**src/rtl/fetch_stage_ctrl_if.sv**
```systemverilog
// Fetch-stage control/data bundle between hazard unit, imem and the fetch stage.
// FETCH_COUNT_EN adds the o_fetch_count observation port.
interface fetch_stage_ctrl_if;
  logic        i_enable;
  logic        i_stall;
  logic        i_flush;
  logic        i_halt;
  logic        i_redirect_valid;
  logic [31:0] i_redirect_pc;
  logic [31:0] i_imem_data;
  logic [31:0] o_imem_addr;
  logic [31:0] o_if_id_instr;
  logic [31:0] o_if_id_pc_plus4;
  logic        o_if_id_valid;
  logic        o_halted;
`ifdef FETCH_COUNT_EN
  logic [31:0] o_fetch_count;
`endif

  modport master (
    output i_enable, i_stall, i_flush, i_halt, i_redirect_valid, i_redirect_pc, i_imem_data,
    input  o_imem_addr, o_if_id_instr, o_if_id_pc_plus4, o_if_id_valid, o_halted
`ifdef FETCH_COUNT_EN
    , input o_fetch_count
`endif
  );

  modport slave (
    input  i_enable, i_stall, i_flush, i_halt, i_redirect_valid, i_redirect_pc, i_imem_data,
    output o_imem_addr, o_if_id_instr, o_if_id_pc_plus4, o_if_id_valid, o_halted
`ifdef FETCH_COUNT_EN
    , output o_fetch_count
`endif
  );
endinterface

```
**src/rtl/fetch_stage_ctrl.sv**
```systemverilog
// Instruction-fetch stage: PC, imem addressing, IF/ID register and halt/drain sequencer.
// Optional FETCH_COUNT_EN adds a 32-bit count of valid IF/ID loads.
module fetch_stage_ctrl #(
  parameter logic [31:0] RESET_PC     = 32'h0000_0000,
  parameter int          DRAIN_CYCLES = 4,
  parameter logic [31:0] NOP_INSTR    = 32'h0000_0000
) (
  input logic              i_clk,
  input logic              i_rst_n,
  fetch_stage_ctrl_if.slave bus
);
  localparam int CNT_W = $clog2(DRAIN_CYCLES + 1);
  localparam logic [CNT_W-1:0] CNT_LAST = CNT_W'(DRAIN_CYCLES - 1);

  typedef enum logic [1:0] {RUN, DRAIN, HALTED} state_e;

  state_e            state_q, state_d;
  logic [CNT_W-1:0]  cnt_q, cnt_d;
  logic [31:0]       pc_q, pc_d;
  logic [31:0]       instr_q, instr_d;
  logic [31:0]       pc4_q, pc4_d;
  logic              valid_q, valid_d;
  logic              halted_q, halted_d;
  logic [31:0]       fcnt_q, fcnt_d;
  logic [31:0]       pc_plus4;

  assign pc_plus4 = pc_q + 32'd4;

  always_comb begin
    state_d  = state_q;
    cnt_d    = cnt_q;
    pc_d     = pc_q;
    instr_d  = instr_q;
    pc4_d    = pc4_q;
    valid_d  = valid_q;
    halted_d = halted_q;
    fcnt_d   = fcnt_q;
    if (bus.i_enable) begin
      // halted is a registered copy of the HALTED state, so it lags entry by one cycle
      halted_d = halted_q | (state_q == HALTED);
      unique case (state_q)
        RUN: begin
          if (bus.i_flush) begin
            instr_d = NOP_INSTR;
            valid_d = 1'b0;
            pc_d    = bus.i_redirect_valid ? bus.i_redirect_pc : pc_plus4;
          end else if (bus.i_stall) begin
            pc_d = pc_q;
          end else if (bus.i_halt) begin
            instr_d = NOP_INSTR;
            valid_d = 1'b0;
            cnt_d   = '0;
            state_d = DRAIN;
          end else begin
            instr_d = bus.i_imem_data;
            pc4_d   = pc_plus4;
            valid_d = 1'b1;
            pc_d    = bus.i_redirect_valid ? bus.i_redirect_pc : pc_plus4;
            fcnt_d  = fcnt_q + 32'd1;
          end
        end
        DRAIN: begin
          instr_d = NOP_INSTR;
          valid_d = 1'b0;
          cnt_d   = cnt_q + CNT_W'(1);
          if (cnt_q == CNT_LAST) state_d = HALTED;
        end
        default: begin
          instr_d = NOP_INSTR;
          valid_d = 1'b0;
        end
      endcase
    end
  end

  always_ff @(posedge i_clk or negedge i_rst_n) begin
    if (!i_rst_n) begin
      state_q  <= RUN;
      cnt_q    <= '0;
      pc_q     <= RESET_PC;
      instr_q  <= NOP_INSTR;
      pc4_q    <= '0;
      valid_q  <= 1'b0;
      halted_q <= 1'b0;
      fcnt_q   <= '0;
    end else begin
      state_q  <= state_d;
      cnt_q    <= cnt_d;
      pc_q     <= pc_d;
      instr_q  <= instr_d;
      pc4_q    <= pc4_d;
      valid_q  <= valid_d;
      halted_q <= halted_d;
      fcnt_q   <= fcnt_d;
    end
  end

  assign bus.o_imem_addr      = pc_q;
  assign bus.o_if_id_instr    = instr_q;
  assign bus.o_if_id_pc_plus4 = pc4_q;
  assign bus.o_if_id_valid    = valid_q;
  assign bus.o_halted         = halted_q;
`ifdef FETCH_COUNT_EN
  assign bus.o_fetch_count    = fcnt_q;
`else
  logic unused_fcnt;
  assign unused_fcnt = ^fcnt_q;
`endif
endmodule

```
**src/flat_wrapper.sv**
```systemverilog
// flat-port wrapper written by rule: the top's interface ports become plain ports
module fetch_stage_ctrl_flat 
#(
  parameter logic [31:0] RESET_PC     = 32'h0000_0000,
  parameter int          DRAIN_CYCLES = 4,
  parameter logic [31:0] NOP_INSTR    = 32'h0000_0000
)
  (i_clk, i_rst_n, bus_i_enable, bus_i_stall, bus_i_flush, bus_i_halt, bus_i_redirect_valid, bus_i_redirect_pc, bus_i_imem_data, bus_o_imem_addr, bus_o_if_id_instr, bus_o_if_id_pc_plus4, bus_o_if_id_valid, bus_o_halted);
  fetch_stage_ctrl_if bus_i ();
  input logic i_clk;
  input logic i_rst_n;
  input wire logic [$bits(bus_i.i_enable)-1:0] bus_i_enable;
  input wire logic [$bits(bus_i.i_stall)-1:0] bus_i_stall;
  input wire logic [$bits(bus_i.i_flush)-1:0] bus_i_flush;
  input wire logic [$bits(bus_i.i_halt)-1:0] bus_i_halt;
  input wire logic [$bits(bus_i.i_redirect_valid)-1:0] bus_i_redirect_valid;
  input wire logic [$bits(bus_i.i_redirect_pc)-1:0] bus_i_redirect_pc;
  input wire logic [$bits(bus_i.i_imem_data)-1:0] bus_i_imem_data;
  output wire logic [$bits(bus_i.o_imem_addr)-1:0] bus_o_imem_addr;
  output wire logic [$bits(bus_i.o_if_id_instr)-1:0] bus_o_if_id_instr;
  output wire logic [$bits(bus_i.o_if_id_pc_plus4)-1:0] bus_o_if_id_pc_plus4;
  output wire logic [$bits(bus_i.o_if_id_valid)-1:0] bus_o_if_id_valid;
  output wire logic [$bits(bus_i.o_halted)-1:0] bus_o_halted;
  assign bus_i.i_enable = bus_i_enable;
  assign bus_i.i_stall = bus_i_stall;
  assign bus_i.i_flush = bus_i_flush;
  assign bus_i.i_halt = bus_i_halt;
  assign bus_i.i_redirect_valid = bus_i_redirect_valid;
  assign bus_i.i_redirect_pc = bus_i_redirect_pc;
  assign bus_i.i_imem_data = bus_i_imem_data;
  assign bus_o_imem_addr = bus_i.o_imem_addr;
  assign bus_o_if_id_instr = bus_i.o_if_id_instr;
  assign bus_o_if_id_pc_plus4 = bus_i.o_if_id_pc_plus4;
  assign bus_o_if_id_valid = bus_i.o_if_id_valid;
  assign bus_o_halted = bus_i.o_halted;
  fetch_stage_ctrl #(.RESET_PC(RESET_PC), .DRAIN_CYCLES(DRAIN_CYCLES), .NOP_INSTR(NOP_INSTR)) u_core (.i_clk(i_clk), .i_rst_n(i_rst_n), .bus(bus_i));
endmodule
```
**config.mk**
```make
export PLATFORM = asap7
export DESIGN_NAME = fetch_stage_ctrl_flat
export DESIGN_NICKNAME = d
export VERILOG_FILES = /design/src/rtl/fetch_stage_ctrl_if.sv /design/src/rtl/fetch_stage_ctrl.sv /design/src/flat_wrapper.sv
export SDC_FILE = /design/constraint.sdc
export NUM_CORES = 1
export LEC_CHECK = 0
export ABC_CLOCK_PERIOD_IN_PS = 340
export BUFFER_PORTS_ARGS = -buffer_cell BUFx2_ASAP7_75t_R
export CORE_MARGIN = 3
export CORE_UTILIZATION = 35
export CORNER = BC
export DETAILED_ROUTE_END_ITERATION = 6
export MAX_ROUTING_LAYER = M5
export SLEW_MARGIN = 20
export SYNTH_ARGS = -nofsm -noshare
export SYNTH_HDL_FRONTEND = slang
export SYNTH_SLANG_ARGS = --single-unit
```
**constraint.sdc**
```tcl
# times in ps, capacitances in fF
create_clock -name i_clk -period 340 [get_ports i_clk]
set_input_delay 68 -clock i_clk [delete_from_list [all_inputs] [get_ports i_clk]]
set_output_delay 68 -clock i_clk [all_outputs]
set_load 2 [all_outputs]
```
==> results.txt, run 1 <==
outcome = complete, no violations
I/O Pins = 169
CTS hold repair buffers = 0
PortBufs = 168
crit path max-delay cell type = DFFASRHQNx1
postcts setup bufs = 0
largest stage delay on the critical path = 62 ps
Final Skew = 4.34 ps
first-pass GRT wire length = 3410 um
Max IR drop VDD = 1.84 mV
hold depth = 2
number of max-cap violations = 0
critical path arrival = 306 ps
crit-path max FO = 15
Worst Setup Path Type = flip-flop to flip-flop
# DRC = 0
Yosys Warn Count = 1
die area = 442 sq um
routed wl M4 = 292 um
Syn Inst Count = 549
crit-path cells = OR5x2 > OR3x2 > OR4x1 > NAND3x1 > AND3x1
final cycle utilization of the critical path = 79.1%
vias in the first global route = 5566
min-delay src = bus_i_redirect_pc[1]
Leak Pwr = 51.6 nW
Pins Over Slew Limit = 0
layout cell share with drive strength beyond 1 = 33.3%
Final Power = 0.613 mW
syn_area_per_cell = 0.144 sq um
Routability Congestion = 0.589
CP startpoint kind = flip-flop
PD cells = 6210 nW/um^2
cts bufs inserted = 9
CTS tree = done
flops & latches, synth = 103
n_diodes = 0
final hold violation count = 0
top post-synthesis cells by area = DFFASRHQNx1, AO22x1, INVx1
synthesized area = 79.0 sq um
RSZ-0062 raised after global routing = false
drt wl/cell = 2.54 um
Max Freq = 3.72 GHz
Resize count post-CTS = 0
Initial DRT Pass Iterations = 3
via count = 6132
worst slew pin tran = 154 ps
RR Endpoint = u_core.bus.o_imem_addr[27]
Design Area, Final = 98.7 sq um
Yosys cell types = 38
global route overflow = 0
# rows = 54
most frequent cells in the layout = BUFx2, INVx1, DFFASRHQNx1, TIEHIx1, AO22x1
clock root buffer = BUFx4
clk buf depth = 2
FF-to-FF path depth = 5
Synth-to-Final Area Change = 24.9%
core area = 218 sq um
Hold EP = u_core.bus.o_imem_addr[1]
pin count of the biggest net entering global routing = 40
antenna violation net count after detailed routing = 0
Horiz. Die Dim = 21.0 um
Worst R2R Start = u_core.bus.o_imem_addr[7]
cell family with most CP delay = simple AND/OR/NAND/NOR gates
post-DP HPWL = 1790 um
reg-to-reg slack, setup = 71 ps
vias per std cell = 6.69
Net count, final = 874
# setup viols final = 0
M2 WL = 996 um
crit path time final = 269 ps
# clock sinks = 103
GRT Total Usage = 8.05%
Die H = 21.0 um
final setup TNS = 0 ps
most common cell after layout, fill and taps aside = BUFx2
HP Class = input port to flip-flop
DR WL M3 = 934 um
Slew headroom = 52.0%
Clock transition at path regs = 24 ps
DRT iter0 DRCs = 125
Initial Utilization = 36.2%
Layout Utilization = 45.3%
required time worst endpoint = 377 ps
Cell Area, Placed = 96.9 sq um
clock insertion delay at the later pin of the skew report = 51 ps
DRT Wirelength = 2330 um
cell taking the most area after synthesis = DFFASRHQNx1
sequential area share after synthesis = 49.4%
H-tree depth = 3
Synth top area share = 49.4%
Buf/Inv on CP = 0
DR top layer = M5
Worst setup EP type = flip-flop
-- cells in the mapped netlist --
library cell,instances
DFFASRHQNx1,103
OR3x1,23
TIEHIx1,1
AND2x2,18
OR4x1,12
OR4x2,1
AOI211x1,1
AO22x1,43
AO32x1,2
AND4x1,1
NOR2x1,17
AO21x1,38
NAND2x1,18
AO31x2,1
AO221x1,4
INVx1,108
NOR3x1,2
AND3x2,1
OR3x2,3
BUFx6f,3
AOI221x1,2
OR5x2,1
AOI22x1,5
OA22x2,2
OA21x2,22
OR2x2,9
OR5x1,4
AOI21x1,9
OAI21x1,13
BUFx2,32
AND3x1,22
XNOR2x1,3
XNOR2x2,7
BUFx3,2
NAND3x1,2
AND5x1,1
OA211x2,9
OAI22x1,4
-- per-layer routing --
layer / vias to the layer above / GRT usage (%)
M7: - / -
M4: 75 / 2.94
M5: 0 / 1.95
M6: 0 / -
M3: 391 / 10.5
M2: 3426 / 15.1
M1: 2240 / -
-- registers in the layout, indices dropped and copies added (netlist names) --
signal,count
u_core.bus.o_halted,1
u_core.bus.o_if_id_instr,32
u_core.bus.o_if_id_pc_plus4,32
u_core.bus.o_if_id_valid,1
u_core.bus.o_imem_addr,32
u_core.cnt_q,3
u_core.state_q,2
-- where the power goes --
group	internal (mW)	total [mW]	switching [mW]
clock network	0.114	0.280	0.166
registers	0.278	0.278	0
logic	0.0195	0.0556	0.0361
total	0.411	0.613	0.202
-- stage by stage --
step	cells	worst slack (ps)	hold WS, ps
4_1_cts	916	73.4	24.7
3_5_place_dp	900	77.9	37.6
2_1_floorplan	651	112	35.9
3_3_place_gp	900	80.4	37.3
6_report	916	71.0	27.4
5_1_grt	916	66.3	22.9
-- cells by family (layout without fill, tap and decap cells) --
| kind of cell | count (synthesis) | in the layout | synth area share, % |
|---|---|---|---|
| other cells | 1 | 103 | 0.0553 |
| simple gates | 135 | 135 | 15.9 |
| xor+xnor | 10 | 10 | 2.08 |
| flops | 103 | 103 | 49.4 |
| compound gates | 155 | 155 | 22.9 |
| buf+inv | 145 | 302 | 9.70 |
-- worst max path at each step --
| stage | startpoint | endpoint | slack (ps) | depth (start not counted) |
|---|---|---|---|---|
| after detailed placement | u_core.bus.o_imem_addr[7] | u_core.bus.o_imem_addr[27] | 78 | 5 |
| final | u_core.bus.o_imem_addr[7] | u_core.bus.o_imem_addr[27] | 71 | 5 |
| after floorplan | u_core.bus.o_imem_addr[7] | u_core.bus.o_if_id_pc_plus4[31] | 112 | 6 |
| after global placement | u_core.bus.o_imem_addr[7] | u_core.bus.o_imem_addr[27] | 80 | 5 |
| after CTS | u_core.bus.o_imem_addr[7] | u_core.bus.o_imem_addr[27] | 73 | 5 |
| after global routing | u_core.bus.o_imem_addr[7] | u_core.bus.o_imem_addr[27] | 66 | 5 |
-- area by class of cell --
class	instances	area, sq um
flip-flops and latches	103	39.0
clock buffers	11	1.39
tie cells	103	4.51
multi-input cells	300	32.3
clock inverters	5	0.452
well taps	108	3.15
repair buffers	178	13.2
inverters	108	4.72
fillers	1149	119
Power figures use the tool's default switching activity.
==> run 2: changes to the inputs <==
ABC_CLOCK_PERIOD_IN_PS = 228   (was 340)
clock period = 228 ps   (was 340 ps; I/O delays follow)
==> results.txt, run 2 (same netlist as run 1, synthesis figures left out) <==
global route overflow = 0
Die H = 21.0 um
n_diodes = 0
pin count of the biggest net entering global routing = 36
layout cell share with drive strength beyond 1 = 36.8%
critical path arrival = 270 ps
FF/Latch Area = 39.0 sq um
clock insertion delay at the later pin of the skew report = 52 ps
RSZ-0062 raised after global routing = false
most common cell after layout, fill and taps aside = BUFx2
Clock transition at path regs = 28 ps
PortBufs = 168
core area = 218 sq um
final setup TNS = 0 ps
fin worst setup slack = 6.46 ps
Routability Congestion = 0.582
I/O Pins = 169
DRT Wirelength = 2330 um
Cells after DPL = 942
Worst setup EP type = flip-flop
antenna violation net count after detailed routing = 0
# rows = 54
final hold violation count = 0
drt wl/cell = 2.42 um
first-pass GRT wire length = 3410 um
Initial Utilization = 36.2%
Synth-to-Final Area Change = 31.7%
fill cell count = 1157
PD cells = 8720 nW/um^2
worst slew pin tran = 109 ps
crit-path max FO = 6
CP startpoint kind = flip-flop
die area = 442 sq um
Final Power = 0.907 mW
Net count, final = 919
Worst Setup Path Type = flip-flop to flip-flop
Design Area, Final = 104 sq um
clk buf depth = 2
Max IR drop VDD = 3.34 mV
DRT iter0 DRCs = 86
post-place setup slack = 6.61 ps
# DRC = 0
outcome = complete, no violations
HP Class = input port to flip-flop
vias per std cell = 6.46
vias in the first global route = 5630
worst hold slack = 2.23 ps
Leak Pwr = 58.3 nW
post-DP HPWL = 1870 um
Horiz. Die Dim = 21.0 um
required time worst endpoint = 276 ps
clock root buffer = BUFx4
Max Freq = 4.51 GHz
Cell Area, Placed = 101 sq um
# setup viols final = 0
CTS tree = done
Pins Over Slew Limit = 0
number of max-cap violations = 0
Layout Utilization = 47.7%
# clock sinks = 103
final cycle utilization of the critical path = 97.2%
cts bufs inserted = 9
multi-input logic area = 32.3 sq um
Slew headroom = 66.0%
Final Non-Filler Cells = 961
crit path time final = 222 ps
via count = 6204
Final Skew = 5.05 ps
GRT Total Usage = 8.05%
H-tree depth = 3
most frequent cells in the layout = BUFx2, INVx1, DFFASRHQNx1, TIEHIx1, BUFx3
Initial DRT Pass Iterations = 4
[run 2: cell types whose count changed in the layout (fill, tap and decap cells not counted), sizes merged]
cell / before / now
INV: 113 / 110
BUF: 189 / 232
CKINVDC: 0 / 5
[run 2: worst max-delay path, stage by stage (launching register included)]
cell	delay (ps)
DFFASRHQNx1	46
OR5x2	41
OR3x2	33
BUFx6f	18
OR3x1	25
OR4x1	27
OA211x2	27
[run 2: final timing paths]
kind	from	end	slack, ps	depth (start not counted)
worst max-delay path	u_core.bus.o_imem_addr[9]	u_core.bus.o_if_id_pc_plus4[20]	6	6
worst min-delay path	bus_i_redirect_pc[0]	u_core.bus.o_imem_addr[0]	2	2
worst max register to register	u_core.bus.o_imem_addr[9]	u_core.bus.o_if_id_pc_plus4[20]	6	6
worst min register to register	u_core.bus.o_halted	u_core.bus.o_halted	39	1
max in group asynchronous	i_rst_n	u_core.bus.o_if_id_pc_plus4[28]	153	2
min in group asynchronous	i_rst_n	u_core.bus.o_if_id_instr[14]	3	1
[run 2: cell type report]
cell class,count,area share (%)
clock inverters,7,1.82
multi-input cells,300,31.0
repair buffers,223,16.9
well taps,108,3.03
flip-flops and latches,103,37.5
clock buffers,9,0.882
inverters,108,4.54
tie cells,103,4.33
[run 2: what timing repair did]
action | 4_1_cts | 5_1_grt
setup buffers | 0 | 1
hold endpoints to repair | 0 | 2
hold buffers | 0 | 2
gates resized for setup | 0 | 2
setup endpoints to repair | 0 | 1
[run 2: where the power goes]
part / internal, mW / switching (mW)
logic: 0.0325 / 0.0541
clock network: 0.129 / 0.278
registers: 0.414 / 0
[run 2: metal layers]
layer	part of all wire [%]	wire length [um]	track usage, %	vias to the layer above
M7	0	0	-	-
M6	0	0	-	0
M5	5.1	119	2.13	0
M4	14	326	3.69	84
M3	42	969	10.8	401
M2	39	913	13.9	3390
M1	-	-	-	2329
==> run 3: changes to the inputs <==
HOLD_SLACK_MARGIN = 12.0   (was unset)
PLACE_DENSITY_LB_ADDON = 0.08   (was unset)
==> results.txt, run 3 (same netlist as run 1, synthesis figures left out) <==
# DRC = 0
Worst Setup Path Type = flip-flop to flip-flop
post-place setup slack = 4.08 ps
crit path time final = 223 ps
first-pass GRT wire length = 3520 um
die area = 442 sq um
CTS tree = done
final hold violation count = 0
Design Area, Final = 106 sq um
clock insertion delay at the later pin of the skew report = 50 ps
drt wl/cell = 2.42 um
cts bufs inserted = 9
DRT iter0 DRCs = 130
worst hold slack = 15.0 ps
Pins Over Slew Limit = 0
most common cell after layout, fill and taps aside = BUFx2
clk buf depth = 2
fill cell count = 1156
GRT Total Usage = 8.37%
vias in the first global route = 5923
outcome = complete, no violations
M3 Use GR = 11.9%
critical path arrival = 269 ps
Routability Congestion = 0.598
PortBufs = 168
number of max-cap violations = 0
DRT Wirelength = 2420 um
via count = 6444
worst slew pin tran = 116 ps
layout cell share with drive strength beyond 1 = 39.7%
I/O Pins = 169
Leak Pwr = 59.6 nW
Max Freq = 4.48 GHz
CP startpoint kind = flip-flop
Final Skew = 3.99 ps
# setup viols final = 0
most frequent cells in the layout = BUFx2, INVx1, DFFASRHQNx1, TIEHIx1, BUFx3
antenna violation net count after detailed routing = 0
Layout Utilization = 48.5%
GR peak layer = M2
# clock sinks = 103
M4 Usage GRT = 3.52%
RSZ-0062 raised after global routing = false
core area = 218 sq um
vias per std cell = 6.44
crit-path max FO = 8
Initial DRT Pass Iterations = 4
Max IR drop VDD = 2.83 mV
Cell Area, Placed = 101 sq um
required time worst endpoint = 274 ps
post-DP HPWL = 1920 um
pin count of the biggest net entering global routing = 34
n_diodes = 0
Clock transition at path regs = 23 ps
Worst setup EP type = flip-flop
Horiz. Die Dim = 21.0 um
PD cells = 8590 nW/um^2
H-tree depth = 3
M2 GRT Util = 14.1%
Synth-to-Final Area Change = 33.8%
final cycle utilization of the critical path = 97.9%
# rows = 54
clock root buffer = BUFx4
Initial Utilization = 36.2%
Final Power = 0.909 mW
Slew headroom = 63.6%
global route overflow = 0
fin worst setup slack = 4.87 ps
Net count, final = 958
Die H = 21.0 um
HP Class = input port to async pin
## run 3: per-stage QoR
step                      instances  setup TNS [ps]
after floorplan                 651          -0.237
after global placement          943               0
after detailed placement        943               0
after CTS                      1000               0
after global routing           1000               0
final                          1000               0
## run 3: layout make-up
| cell class | instances | area (sq um) | area share, % |
|---|---|---|---|
| tie | 103 | 4.51 | 4.26 |
| clock inverter | 4 | 0.321 | 0.303 |
| clock buffer | 12 | 1.44 | 1.36 |
| timing repair buffer | 262 | 20.3 | 19.2 |
| sequential | 103 | 39.0 | 36.9 |
| multi-input combinational | 300 | 32.3 | 30.5 |
| tap | 108 | 3.15 | 2.98 |
| inverter | 108 | 4.72 | 4.47 |
## run 3: final timing paths
kind	startpoint	end	slack (ps)	cells after the start
worst max-delay path	u_core.bus.o_imem_addr[5]	u_core.bus.o_if_id_pc_plus4[31]	5	5
worst min-delay path	i_rst_n	u_core.bus.o_if_id_instr[1]	15	2
worst max register to register	u_core.bus.o_imem_addr[5]	u_core.bus.o_if_id_pc_plus4[31]	5	5
worst min register to register	u_core.bus.o_if_id_pc_plus4[7]	u_core.bus.o_if_id_pc_plus4[7]	38	1
max in group asynchronous	i_rst_n	u_core.bus.o_if_id_pc_plus4[13]	131	3
min in group i_clk	bus_i_redirect_pc[19]	u_core.bus.o_imem_addr[19]	18	3
## run 3: timing repair
| action | CTS | global route |
|---|---|---|
| setup buffers | 0 | 0 |
| endpoints found under the hold margin | 48 | 0 |
| gates resized for setup | 0 | 1 |
| hold buffers | 41 | 0 |
| setup endpoints to repair | 0 | 3 |
## run 3: power breakdown
part	switching (mW)	leakage (nW)	internal (mW)	total, mW
Sequential	0	11.0	0.414	0.414
Combinational	0.0583	47.2	0.0436	0.102
Clock	0.228	1.37	0.165	0.392
Total	0.286	59.6	0.623	0.909
## run 3: routing by layer
| metal | routed length [um] | part of all wire, % |
|---|---|---|
| M2 | 943 | 39 |
| M3 | 1060 | 44 |
| M4 | 299 | 12 |
| M5 | 118 | 4.9 |
| M6 | 0 | 0 |
| M7 | 0 | 0 |
## run 3: critical path, cell delays in order, from the launching register on
cell         delay (ps)
DFFASRHQNx1          45
OR5x2                41
OR3x2                35
OR4x2                42
OR4x1                28
OA211x2              27
